[src/rtl/bcd_pkg.sv]
// Shared definitions for the BCD digit accumulator.
//   state_e            : accumulator FSM states
//   BCD_MAX            : largest legal BCD digit value
//   MAX_DIGITS_DEFAULT : default number of decimal digits per entry
package bcd_pkg;

  typedef enum logic [1:0] {
    StIdle,
    StMul,
    StAdd,
    StCommit
  } state_e;

  localparam int unsigned BCD_MAX            = 9;
  localparam int unsigned MAX_DIGITS_DEFAULT = 3;

endpackage

[src/rtl/bcd_digit_accum.sv]
// Collects BCD digits (most significant first) from a keypad-style source and
// converts them to binary with a shift-add multiply-by-10 per digit.
//   CLOCK_50     : clock, rising edge
//   RESET        : asynchronous active-high reset
//   digit        : offered BCD digit
//   digit_valid  : digit is offered this cycle
//   digit_ready  : block accepts a digit this cycle (IDLE only)
//   done         : commit the current entry
//   clear        : abort the current entry (synchronous, highest priority)
//   value        : last committed binary value
//   value_valid  : one-cycle pulse while committing
//   digit_count  : digits held in the current entry
//   bcd_echo     : accepted digits, right-aligned, for a 7-segment display
//   error        : sticky flag for dropped (illegal or overflowing) digits
module bcd_digit_accum
  import bcd_pkg::*;
#(
  parameter int unsigned MAX_DIGITS = MAX_DIGITS_DEFAULT,
  parameter int unsigned VALUE_W    = 10
) (
  input  logic                             CLOCK_50,
  input  logic                             RESET,
  input  logic [3:0]                       digit,
  input  logic                             digit_valid,
  output logic                             digit_ready,
  input  logic                             done,
  input  logic                             clear,
  output logic [VALUE_W-1:0]               value,
  output logic                             value_valid,
  output logic [$clog2(MAX_DIGITS+1)-1:0]  digit_count,
  output logic [4*MAX_DIGITS-1:0]          bcd_echo,
  output logic                             error
);

  localparam int unsigned CntW  = $clog2(MAX_DIGITS + 1);
  localparam int unsigned EchoW = 4 * MAX_DIGITS;

  state_e             state_q;
  logic [VALUE_W-1:0] acc_q;
  logic [VALUE_W-1:0] value_q;
  logic [3:0]         digit_q;
  logic [CntW-1:0]    count_q;
  logic [EchoW-1:0]   echo_q;
  logic               error_q;
  logic               ready_q;
  logic               value_valid_q;
  logic               digit_ok;

  // A digit is legal only if it is decimal and the entry still has room.
  assign digit_ok = (digit <= 4'(BCD_MAX)) && (count_q < CntW'(MAX_DIGITS));

  always_ff @(posedge CLOCK_50 or posedge RESET) begin
    if (RESET) begin
      state_q       <= StIdle;
      acc_q         <= '0;
      value_q       <= '0;
      digit_q       <= '0;
      count_q       <= '0;
      echo_q        <= '0;
      error_q       <= 1'b0;
      ready_q       <= 1'b1;
      value_valid_q <= 1'b0;
    end else begin
      value_valid_q <= 1'b0;
      if (clear) begin
        state_q <= StIdle;
        acc_q   <= '0;
        count_q <= '0;
        echo_q  <= '0;
        error_q <= 1'b0;
        ready_q <= 1'b1;
      end else begin
        unique case (state_q)
          StIdle: begin
            // An offered digit always wins over done in the same cycle.
            if (digit_valid) begin
              if (digit_ok) begin
                digit_q <= digit;
                echo_q  <= (echo_q << 4) | EchoW'(digit);
                count_q <= count_q + CntW'(1);
                state_q <= StMul;
                ready_q <= 1'b0;
              end else begin
                error_q <= 1'b1;
              end
            end else if (done && (count_q != '0)) begin
              // value and the pulse are loaded together so they line up in COMMIT.
              value_q       <= acc_q;
              value_valid_q <= 1'b1;
              state_q       <= StCommit;
              ready_q       <= 1'b0;
            end
          end
          StMul: begin
            acc_q   <= (acc_q << 3) + (acc_q << 1);
            state_q <= StAdd;
          end
          StAdd: begin
            acc_q   <= acc_q + VALUE_W'(digit_q);
            state_q <= StIdle;
            ready_q <= 1'b1;
          end
          StCommit: begin
            acc_q   <= '0;
            count_q <= '0;
            echo_q  <= '0;
            error_q <= 1'b0;
            state_q <= StIdle;
            ready_q <= 1'b1;
          end
          default: begin
            state_q <= StIdle;
            ready_q <= 1'b1;
          end
        endcase
      end
    end
  end

  assign digit_ready = ready_q;
  assign value       = value_q;
  assign value_valid = value_valid_q;
  assign digit_count = count_q;
  assign bcd_echo    = echo_q;
  assign error       = error_q;

endmodule

[config.mk]
export PLATFORM = ihp-sg13g2
export DESIGN_NAME = bcd_digit_accum
export DESIGN_NICKNAME = d
export VERILOG_FILES = /design/src/rtl/bcd_pkg.sv /design/src/rtl/bcd_digit_accum.sv
export SDC_FILE = /design/constraint.sdc
export NUM_CORES = 1
export LEC_CHECK = 0
export BUFFER_PORTS_ARGS = -buffer_cell sg13g2_buf_2
export CAP_MARGIN = 20
export CELL_PAD_IN_SITES_DETAIL_PLACEMENT = 1
export CELL_PAD_IN_SITES_GLOBAL_PLACEMENT = 2
export CORE_MARGIN = 25
export CORE_UTILIZATION = 34
export DETAILED_ROUTE_END_ITERATION = 10
export PLACE_DENSITY_LB_ADDON = 0.1
export SETUP_SLACK_MARGIN = 0.02
export SYNTH_ARGS = -nofsm -noshare
export SYNTH_HDL_FRONTEND = slang
export SYNTH_SLANG_ARGS = --single-unit
[constraint.sdc]
create_clock -name CLOCK_50 -period 1 [get_ports CLOCK_50]
set_input_delay 0.05 -clock CLOCK_50 [delete_from_list [all_inputs] [get_ports CLOCK_50]]
set_output_delay 0.05 -clock CLOCK_50 [all_outputs]
set_load 0.05 [all_outputs]
After elaboration in Yosys (flattened, before gate mapping) --
Index checks and enable logic that the tools add are counted.
Cells by class: add/sub/neg operators 3, $mul 0, divide/modulo/power cells 0, $lt $le $gt $ge 2, equality and inequality tests 8, shift-type cells 0, multiplexer cells 28, bitwise logic cells 3, reductions and logical operators 14
Operators by type and width (number):
- two-way mux 12 bit | 3
- case mux 10 bit (3 select lines) | 1
- case mux 12 bit (2 select lines) | 1
- two-way mux 2 bit | 7
- OR 12 x 4 -> 12 bit | 1
- two-way mux 1 bit | 11
- adder 10 bit | 1
- adder 10 x 4 -> 10 bit | 1
- two-way mux 10 bit | 1
- inequality test 3 bit (second input constant) | 3
- AND reduction 3 bit | 3
- inequality test 4 bit (second input constant) | 2
- AND reduction 4 bit | 2
- case mux 2 bit (3 select lines) | 1
- nonzero test 3 bit | 2
- equality test 2 bit (second input constant) | 2
- less-or-equal comparator 4 bit (second input constant) | 1
- case mux 1 bit (2 select lines) | 2
- case mux 2 bit (2 select lines) | 1
- nonzero test 4 bit | 1
- adder 2 x 1 -> 2 bit (second input constant) | 1
- equality test 2 x 1 -> 1 bit (second input constant) | 1
- logical AND 1 bit | 2
- zero test 2 bit | 1
- 5 further kinds | 6
Word-level totals: register bits after elaboration 43, bits in latches 0, RAM bits 0, memory bits (read-only) 0, bits of input ports 9, output and inout port bits 27, logic and storage cells 67, memories 0

Logic depth before layout (Yosys ltp) --
Gate-level depths: netlist (run 1).
depth after elaboration 6, gate-level depth with buffers 8, mapped depth without buffers 6

Least setup slack after synthesis (run 1) --
Ideal clock, no wire load.
path kind reg2reg, from register count_q[0], in the netlist digit_count[0], to register value_q[0], in the netlist value[0], library setup time 123 ps, arrival time 1107 ps, required time 877 ps, slack -230 ps, stages on the path, launching flop included 7, path buffers 1, period minus slack after synthesis 1230 ps, path through dfrbpq_1 -> nor2_1 -> nor3_1 -> inv_1 -> nor3_1 -> buf_2 -> mux2_1
Between the ends: word-level cells in the longest chain between the ends 3
RTL lines:
- start: declaration | RTL line bcd_digit_accum.sv:42 | logic [CntW-1:0] count_q;
- start signal: assignment | RTL line bcd_digit_accum.sv:80 | count_q <= count_q + CntW'(1);
- nonzero test 2 bit | RTL line bcd_digit_accum.sv:86 | end else if (done && (count_q != '0)) begin
- logical AND 1 bit | RTL line bcd_digit_accum.sv:86
- AND reduction 4 bit (no line)
- end signal: assignment | RTL line bcd_digit_accum.sv:88 | value_q <= acc_q;
- end: declaration | RTL line bcd_digit_accum.sv:40 | logic [VALUE_W-1:0] value_q;
No other way between the ends. A chain may end at the register's enable or synchronous reset.

Final worst setup path (run 1) --
from register acc_q[1], to register acc_q[9]
Between the ends: word-level cells in the longest chain between the ends 3, elaborated cells between the ends (all ways) 4, classes of those cells 2 x add/sub; 2 x mux
RTL lines:
- start: declaration | RTL line bcd_digit_accum.sv:39 | logic [VALUE_W-1:0] acc_q;
- start signal: assignment | RTL line bcd_digit_accum.sv:95 | acc_q <= (acc_q << 3) + (acc_q << 1);
- start signal: assignment | RTL line bcd_digit_accum.sv:99 | acc_q <= acc_q + VALUE_W'(digit_q);
- adder 10 x 4 -> 10 bit or adder 10 bit (tied branches) | RTL line bcd_digit_accum.sv:99, bcd_digit_accum.sv:95
- case mux 10 bit (3 select lines) * | RTL line bcd_digit_accum.sv:73 | unique case (state_q)
- two-way mux 10 bit * | RTL line bcd_digit_accum.sv:65 | if (clear) begin
Every way passes the cells marked *; elsewhere a longest branch is shown, timed or not.

==> results of run 1 <==
[layout make-up]
type / count / area share (%)
clock buffers: 11 / 2.65
clock inverters: 5 / 0.498
inverters: 11 / 1.19
multi-input cells: 186 / 36.1
flip-flops and latches: 43 / 38.8
repair buffers: 120 / 20.8
[logic make-up (layout without fill, tap and decap cells)]
group | Yosys count | after routing | synth area share, %
mux | 18 | 18 | 7.70
flops | 43 | 43 | 49.6
compound gates | 56 | 56 | 12.9
simple gates | 95 | 95 | 18.7
xor+xnor | 17 | 17 | 5.81
buf+inv | 25 | 147 | 5.17
[per-layer routing]
layer / part of all wire (%) / track usage, %
Metal5: 0 / 0
Metal4: 0.51 / 0
Metal3: 41 / 7.57
Metal2: 58 / 13.5
[worst min-delay path, stage by stage]
cell	delay [ns]
buf_2	0.07
nand2_1	0.03
a21oi_1	0.05
[flip-flops by register name, indices dropped and copies added, names as in the netlist]
name,count
acc_q,10
value_valid,1
digit_q,4
bcd_echo,12
digit_count,2
state_q,2
value,10
digit_ready,1
error,1
[cells in the mapped netlist]
| master | count |
|---|---|
| nand3_1 | 1 |
| nor2_2 | 1 |
| and2_1 | 9 |
| or2_1 | 4 |
| nor4_1 | 1 |
| a221oi_1 | 2 |
| nand2_2 | 2 |
| a22oi_1 | 6 |
| inv_1 | 10 |
| nand4_1 | 1 |
| xnor2_1 | 10 |
| a21oi_1 | 22 |
| o21ai_1 | 21 |
| mux2_1 | 18 |
| nor3_2 | 1 |
| xor2_1 | 7 |
| nor2b_1 | 2 |
| a21o_1 | 4 |
| buf_4 | 2 |
| nor3_1 | 8 |
| and4_1 | 1 |
| inv_2 | 1 |
| a21oi_2 | 1 |
| buf_8 | 2 |
| nand2_1 | 38 |
| nand3b_1 | 1 |
| buf_1 | 5 |
| dfrbpq_1 | 43 |
| nor2_1 | 21 |
| buf_2 | 5 |
| and3_1 | 2 |
| or3_1 | 2 |
[power by group through the flow]
stage	sequential [uW]	combinational [uW]	clock (uW)
after floorplan	2690	341	0
after global placement	2610	687	0
after global routing	2590	803	901
after CTS	2570	710	823
after detailed placement	2610	690	0
final	2580	735	791
[worst paths after layout]
kind / startpoint / end / slack, ns / cells past startpoint
max in group asynchronous: RESET / state_q[0] / 0.57 / 3
min in group asynchronous: RESET / acc_q[7] / 0.08 / 2
min reg2reg: bcd_echo[5] / bcd_echo[9] / 0.31 / 2
max reg2reg: acc_q[1] / acc_q[9] / -0.11 / 7
max: acc_q[1] / acc_q[9] / -0.11 / 7
min: digit[0] / bcd_echo[0] / 0.01 / 3
[through the flow]
step	total power, uW	util (%)	hold slack [ns]	instance area (um2)	setup WS [ns]
after detailed placement	3300	41.6	0.251	5050	-0.124
after CTS	4110	43.7	0.00577	5310	-0.0978
after global placement	3290	41.6	0.248	5050	-0.0981
final	4100	45.0	0.0100	5470	-0.107
after global routing	4290	45.0	0.000769	5470	-0.176
after floorplan	3030	-	0.106	4310	-0.0374
[repair_timing]
| item | 4_1_cts | 5_1_grt |
|---|---|---|
| setup endpoints to repair | 9 | 34 |
| pin swaps | 11 | 14 |
| hold endpoints to repair | 0 | 1 |
| setup buffers | 6 | 6 |
| hold buffers | 0 | 1 |
| gates resized for setup | 6 | 24 |
==> key figures, run 1 <==
Critical path
  • Critical path, cell by cell: buf_2, nor2_2, or3_1, nand3b_1, nand4_1, mux2_1, a21o_1
  • Crit end category: register
  • Startpoint Class: register
  • CP Data Required Time: about 1.1 ns
  • Buf/Inv on CP: 1
  • Arr. time, crit path: approximately 1.2 ns
  • CP max stage cell: dfrbpq_2
  • CP top delay family: simple AND/OR/NAND/NOR gates
  • CP Class: reg2reg
  • Worst stage delay on the critical path: 0.20 ns
  • Critical path peak fanout: 4

Yosys
  • Avg Cell Area, Syn: 16.7 um2
  • Cell taking the most area after synthesis: dfrbpq_1
  • Synth area leaders: dfrbpq_1 50%, mux2_1 7.7%, nand2_1 6.5%
  • Sequential-to-total area share from yosys stat: roughly half
  • Unique cell type count in the Yosys netlist: 32
  • Post-synthesis instance total: roughly 250
  • Synth warnings: 1
  • Area share of the largest cell type after synthesis: 49.6%
  • Post-synth net total: 263
  • Synth Cell Area: 4240 um2
  • Seq cells post-synth: 43

Power
  • P_sw: about 910 uW
  • Reg power frac: a little over three fifths
  • Leak pwr: approximately 0.42 uW
  • Pwr/cell area: around 750 nW/um2
  • VDD IR max: 11.6 mV
  • Clock power frac: 19.3%
  • Gate power share: approximately 18%
  • Int Pwr: around 3200 uW
  • Sw Share: between 20% and 30%

Cells and area
  • FF/Latch Area: 2120 um2
  • Inserted Diodes: 0
  • Final Non-Filler Cells: 376
  • Filler cells: about 850
  • Multi-input logic area: 1970 um2
  • Area Growth Syn to Fin: 28.9%
  • Commonest non-fill, non-tap cell in the layout: buf_1
  • Ratio of cells with drive above 1 in the final layout: between 20% and 30%
  • Most frequent cells in the layout: 58 x buf_1, 52 x buf_2, 34 x nand2_1, 34 x dfrbpq_1
  • Fin nets: 380

Clock network
  • Root buf cell: buf_4
  • CTS tree: done
  • Max H-tree Level: 3
  • Clock Latency Late Sink: between 0.2 and 0.25 ns
  • Clock sink total: 43
  • Clk buf depth: 2
  • CTS Buf Count: 9
  • Clk slew on worst S/H paths: approximately 0.050 ns

STA
  • Slew @ Worst Pin: around 0.27 ns
  • Final worst-path cycle share: 111%
  • Final worst setup slack: -0.107 ns
  • Post-layout minimum cycle time: approximately 1.1 ns
  • Relative slew slack: between 80% and 90%
  • Max Fclk: 903 MHz
  • Endpoints failing setup: 7
  • Max-slew violations: 0
  • Fin Setup TNS: -0.603 ns
  • Final hold vios: 0
  • Fin Clk Skew: ~0.014 ns
  • Max-fanout violation count: 0
  • RSZ-0062 raised after global routing: true

Placed design
  • # placed instances: ~350
  • I/O Buffers: 35
  • DP HPWL: between 7000 and 8000 um
  • Routability cong.: between 0.4 and 0.5

Floorplan
  • Num rows: 29
  • Die area: ~26000 um2
  • Core area: between 10000 and 15000 um2
  • Tap Cells: 0
  • Die Span Y: 162 um
  • Chip Width: 162 um
  • Initial Util: a little over a third
  • Top Ports: 36

Min path
  • HP Class: in2reg

Routing
  • Metal2 wire length: roughly 5600 um
  • Post-route ant nets: 0
  • Metal4 WL: about 49 um
  • DRC: 0
  • Pre-Repair DR Iteration Count: 4
  • Initial DRC count: 90
  • Routed wl Metal3: 3920 um
  • Drt total wl: about 9500 um
  • Vias per cell: roughly 5.5
  • Avg WL per Cell: roughly 25 um
  • Vias: between 2000 and 2500

GRT
  • GRT Residual Overflow: 0
  • Vias in the first global route: 2224
  • Antenna violations before repair: 0
  • Largest net degree at the start of global routing: 9
  • Global-route usage over all layers: under 10%
  • First-pass GRT wire length: about 15000 um

Run status
  • Status: complete, but fails checks
  • Failing checks: negative setup slack

Run
  • Max_cap viols: 0
(Power assumes the default switching activity.)
==> run 2: changes to the inputs <==
Settings changed: SKIP_CTS_REPAIR_TIMING from default to 1.
==> run 2 against run 1 <==
Effect of this change: the flow still finishes with violations (negative setup slack); clock-buffer cell count unchanged; routed wire length about the same; combinational power down 1%; flip-flop and latch count unchanged; critical endpoint unchanged; highest routed layer unchanged.
==> key figures, run 2 (synthesized netlist as in run 1, its figures left out) <==
Clock network
  • Clk slew on worst S/H paths: 0.05 ns (about the same)
  • Max H-tree Level: 3 (unchanged)
  • CTS tree: done
  • Clock Latency Late Sink: 0.23 ns (about the same)
  • CTS Buf Count: 9 (unchanged)
  • Root buf cell: buf_4
  • Clk buf depth: 2 (unchanged)
  • Clock sink total: 43 (unchanged)

Min path
  • HP Class: in2reg

STA
  • RSZ-0062 raised after global routing: true
  • Max-slew violations: 0 (unchanged)
  • Final hold vios: 0 (unchanged)
  • Relative slew slack: 88.7% (-0.36 points)
  • Fin Clk Skew: 0.0110 ns (-0.00282 ns)
  • Max Fclk: 906 MHz (+0.32%)
  • Slew @ Worst Pin: 0.283 ns (+0.00899 ns)
  • Endpoints failing setup: 7 (unchanged)
  • Post-layout minimum cycle time: 1.10 ns (-0.00352 ns)
  • Final worst setup slack: -0.104 ns (+0.00352 ns)
  • Final worst-path cycle share: 110% (-0.35 points)
  • Max-fanout violation count: 0 (unchanged)
  • Hold WS: 0.00957 ns (-0.000427 ns)

Floorplan
  • Core area: 12200 um2 (unchanged)
  • Die area: 26200 um2 (unchanged)
  • Die Span Y: 162 um (unchanged)
  • Tap Cells: 0 (unchanged)
  • Initial Util: 34.9% (unchanged)
  • Chip Width: 162 um (unchanged)
  • Top Ports: 36 (unchanged)
  • Num rows: 29 (unchanged)

Cells and area
  • Area Growth Syn to Fin: 28.2%
  • Final Non-Filler Cells: 375 (-0.27%)
  • Fin nets: 379 (-0.26%)
  • Max FFs per register: 12 (unchanged)
  • Ratio of cells with drive above 1 in the final layout: 26.7% (-0.46 points)
  • Inserted Diodes: 0 (unchanged)
  • Layout Utilization: 44.8% (-0.24 points)
  • Most frequent cells in the layout: 58 x buf_1, 52 x buf_2, 34 x nand2_1, 34 x dfrbpq_1, 22 x a21oi_1
  • Post-route cell area: 5440 um2 (-0.53%)
  • Commonest non-fill, non-tap cell in the layout: buf_1

Placed design
  • Pre-CTS setup slack: -0.124 ns (unchanged)
  • Routability cong.: 0.477 (unchanged)
  • DP HPWL: 7600 um (unchanged)
  • DP Area: 5050 um2 (unchanged)
  • # placed instances: 348 (unchanged)
  • I/O Buffers: 35 (unchanged)

Critical path
  • Buf/Inv on CP: 2 (+1)
  • CP Class: reg2reg
  • Startpoint Class: register
  • CP max stage cell: dfrbpq_2
  • Critical path peak fanout: 7 (+3)
  • Crit end category: register
  • CP Data Required Time: 1.11 ns (about the same)
  • Arr. time, crit path: 1.22 ns (about the same)
  • Reg-to-reg setup timing slack: -0.10 ns (about the same)
  • Worst stage delay on the critical path: 0.20 ns (about the same)
  • CP top delay family: compound AO/OA/AOI/OAI gates
  • Critical path, cell by cell: buf_8, buf_2, o21ai_1, a21o_1, o21ai_1, a22oi_1, xnor2_1, a21o_1

Run status
  • Status: complete, but fails checks
  • Failing checks: negative setup slack

Routing
  • Vias per cell: 5.57 (+1.5%)
  • Initial DRC count: 86 (-4.4%)
  • Vias: 2088 (+1.2%)
  • Avg WL per Cell: 25.5 um (+0.31%)
  • DRC: 0 (unchanged)
  • Pre-Repair DR Iteration Count: 4 (unchanged)
  • Post-route ant nets: 0 (unchanged)
  • Drt total wl: 9540 um (about the same)

GRT
  • First-pass GRT wire length: 14900 um (-0.48%)
  • Vias in the first global route: 2219 (-0.22%)
  • Antenna violations before repair: 0 (unchanged)
  • GRT Residual Overflow: 0 (unchanged)
  • Largest net degree at the start of global routing: 9 (unchanged)
  • Global-route usage over all layers: 5.07% (-0.023 points)

Power
  • Pwr/cell area: 751 nW/um2 (+0.17%)
  • VDD IR max: 12.1 mV (+4.5%)
  • Leak pwr: 0.418 uW (+0.26%)

Run
  • Max_cap viols: 0 (unchanged)
==> run 2: layout make-up <==
type	count	area, um2
Inverter	11	65.3
Multi-Input combinational cell	186	1970
Clock buffer	11	145
Timing Repair Buffer	119	1110
Sequential cell	43	2120
Fill cell	854	6720
Clock inverter	5	27.2
==> run 2: per-stage QoR <==
stage,power [uW],setup TNS (ns)
floorplan,3030,-0.0453
global placement,3290,-0.519
detailed placement,3300,-0.702
CTS,4090,-0.831
global route,4280,-1.46
finish,4090,-0.542
==> run 2: per-layer routing <==
layer | routed length [um] | share of wire (%) | up-vias | GRT usage (%)
Metal1 | - | - | 1130 | -
Metal2 | 5560 | 58 | 948 | 13.4
Metal4 | 25 | 0.26 | 0 | 0
Metal5 | 0 | 0 | - | 0
Metal3 | 3960 | 41 | 10 | 7.54
==> run 2: final timing paths <==
kind | start | endpoint | cells past startpoint
worst max-delay path | acc_q[1] | acc_q[9] | 8
worst min-delay path | digit[0] | bcd_echo[0] | 3
worst max register to register | acc_q[1] | acc_q[9] | 8
worst min register to register | bcd_echo[5] | bcd_echo[9] | 2
max in group asynchronous | RESET | state_q[0] | 3
min in group asynchronous | RESET | acc_q[7] | 2
==> run 2: where the power goes <==
group	switching (uW)	total (uW)	internal (uW)
Sequential	74.7	2580	2500
Combinational	413	724	311
Clock	417	786	369
Total	905	4090	3180
==> run 2: worst register-to-register path: cells and delay by family, from the launching register on <==
kind | cells | stage delay, ns
AO/OA/AOI/OAI | 5 | 0.53
flip-flops | 1 | 0.20
buffers and inverters | 2 | 0.16
XOR/XNOR | 1 | 0.11
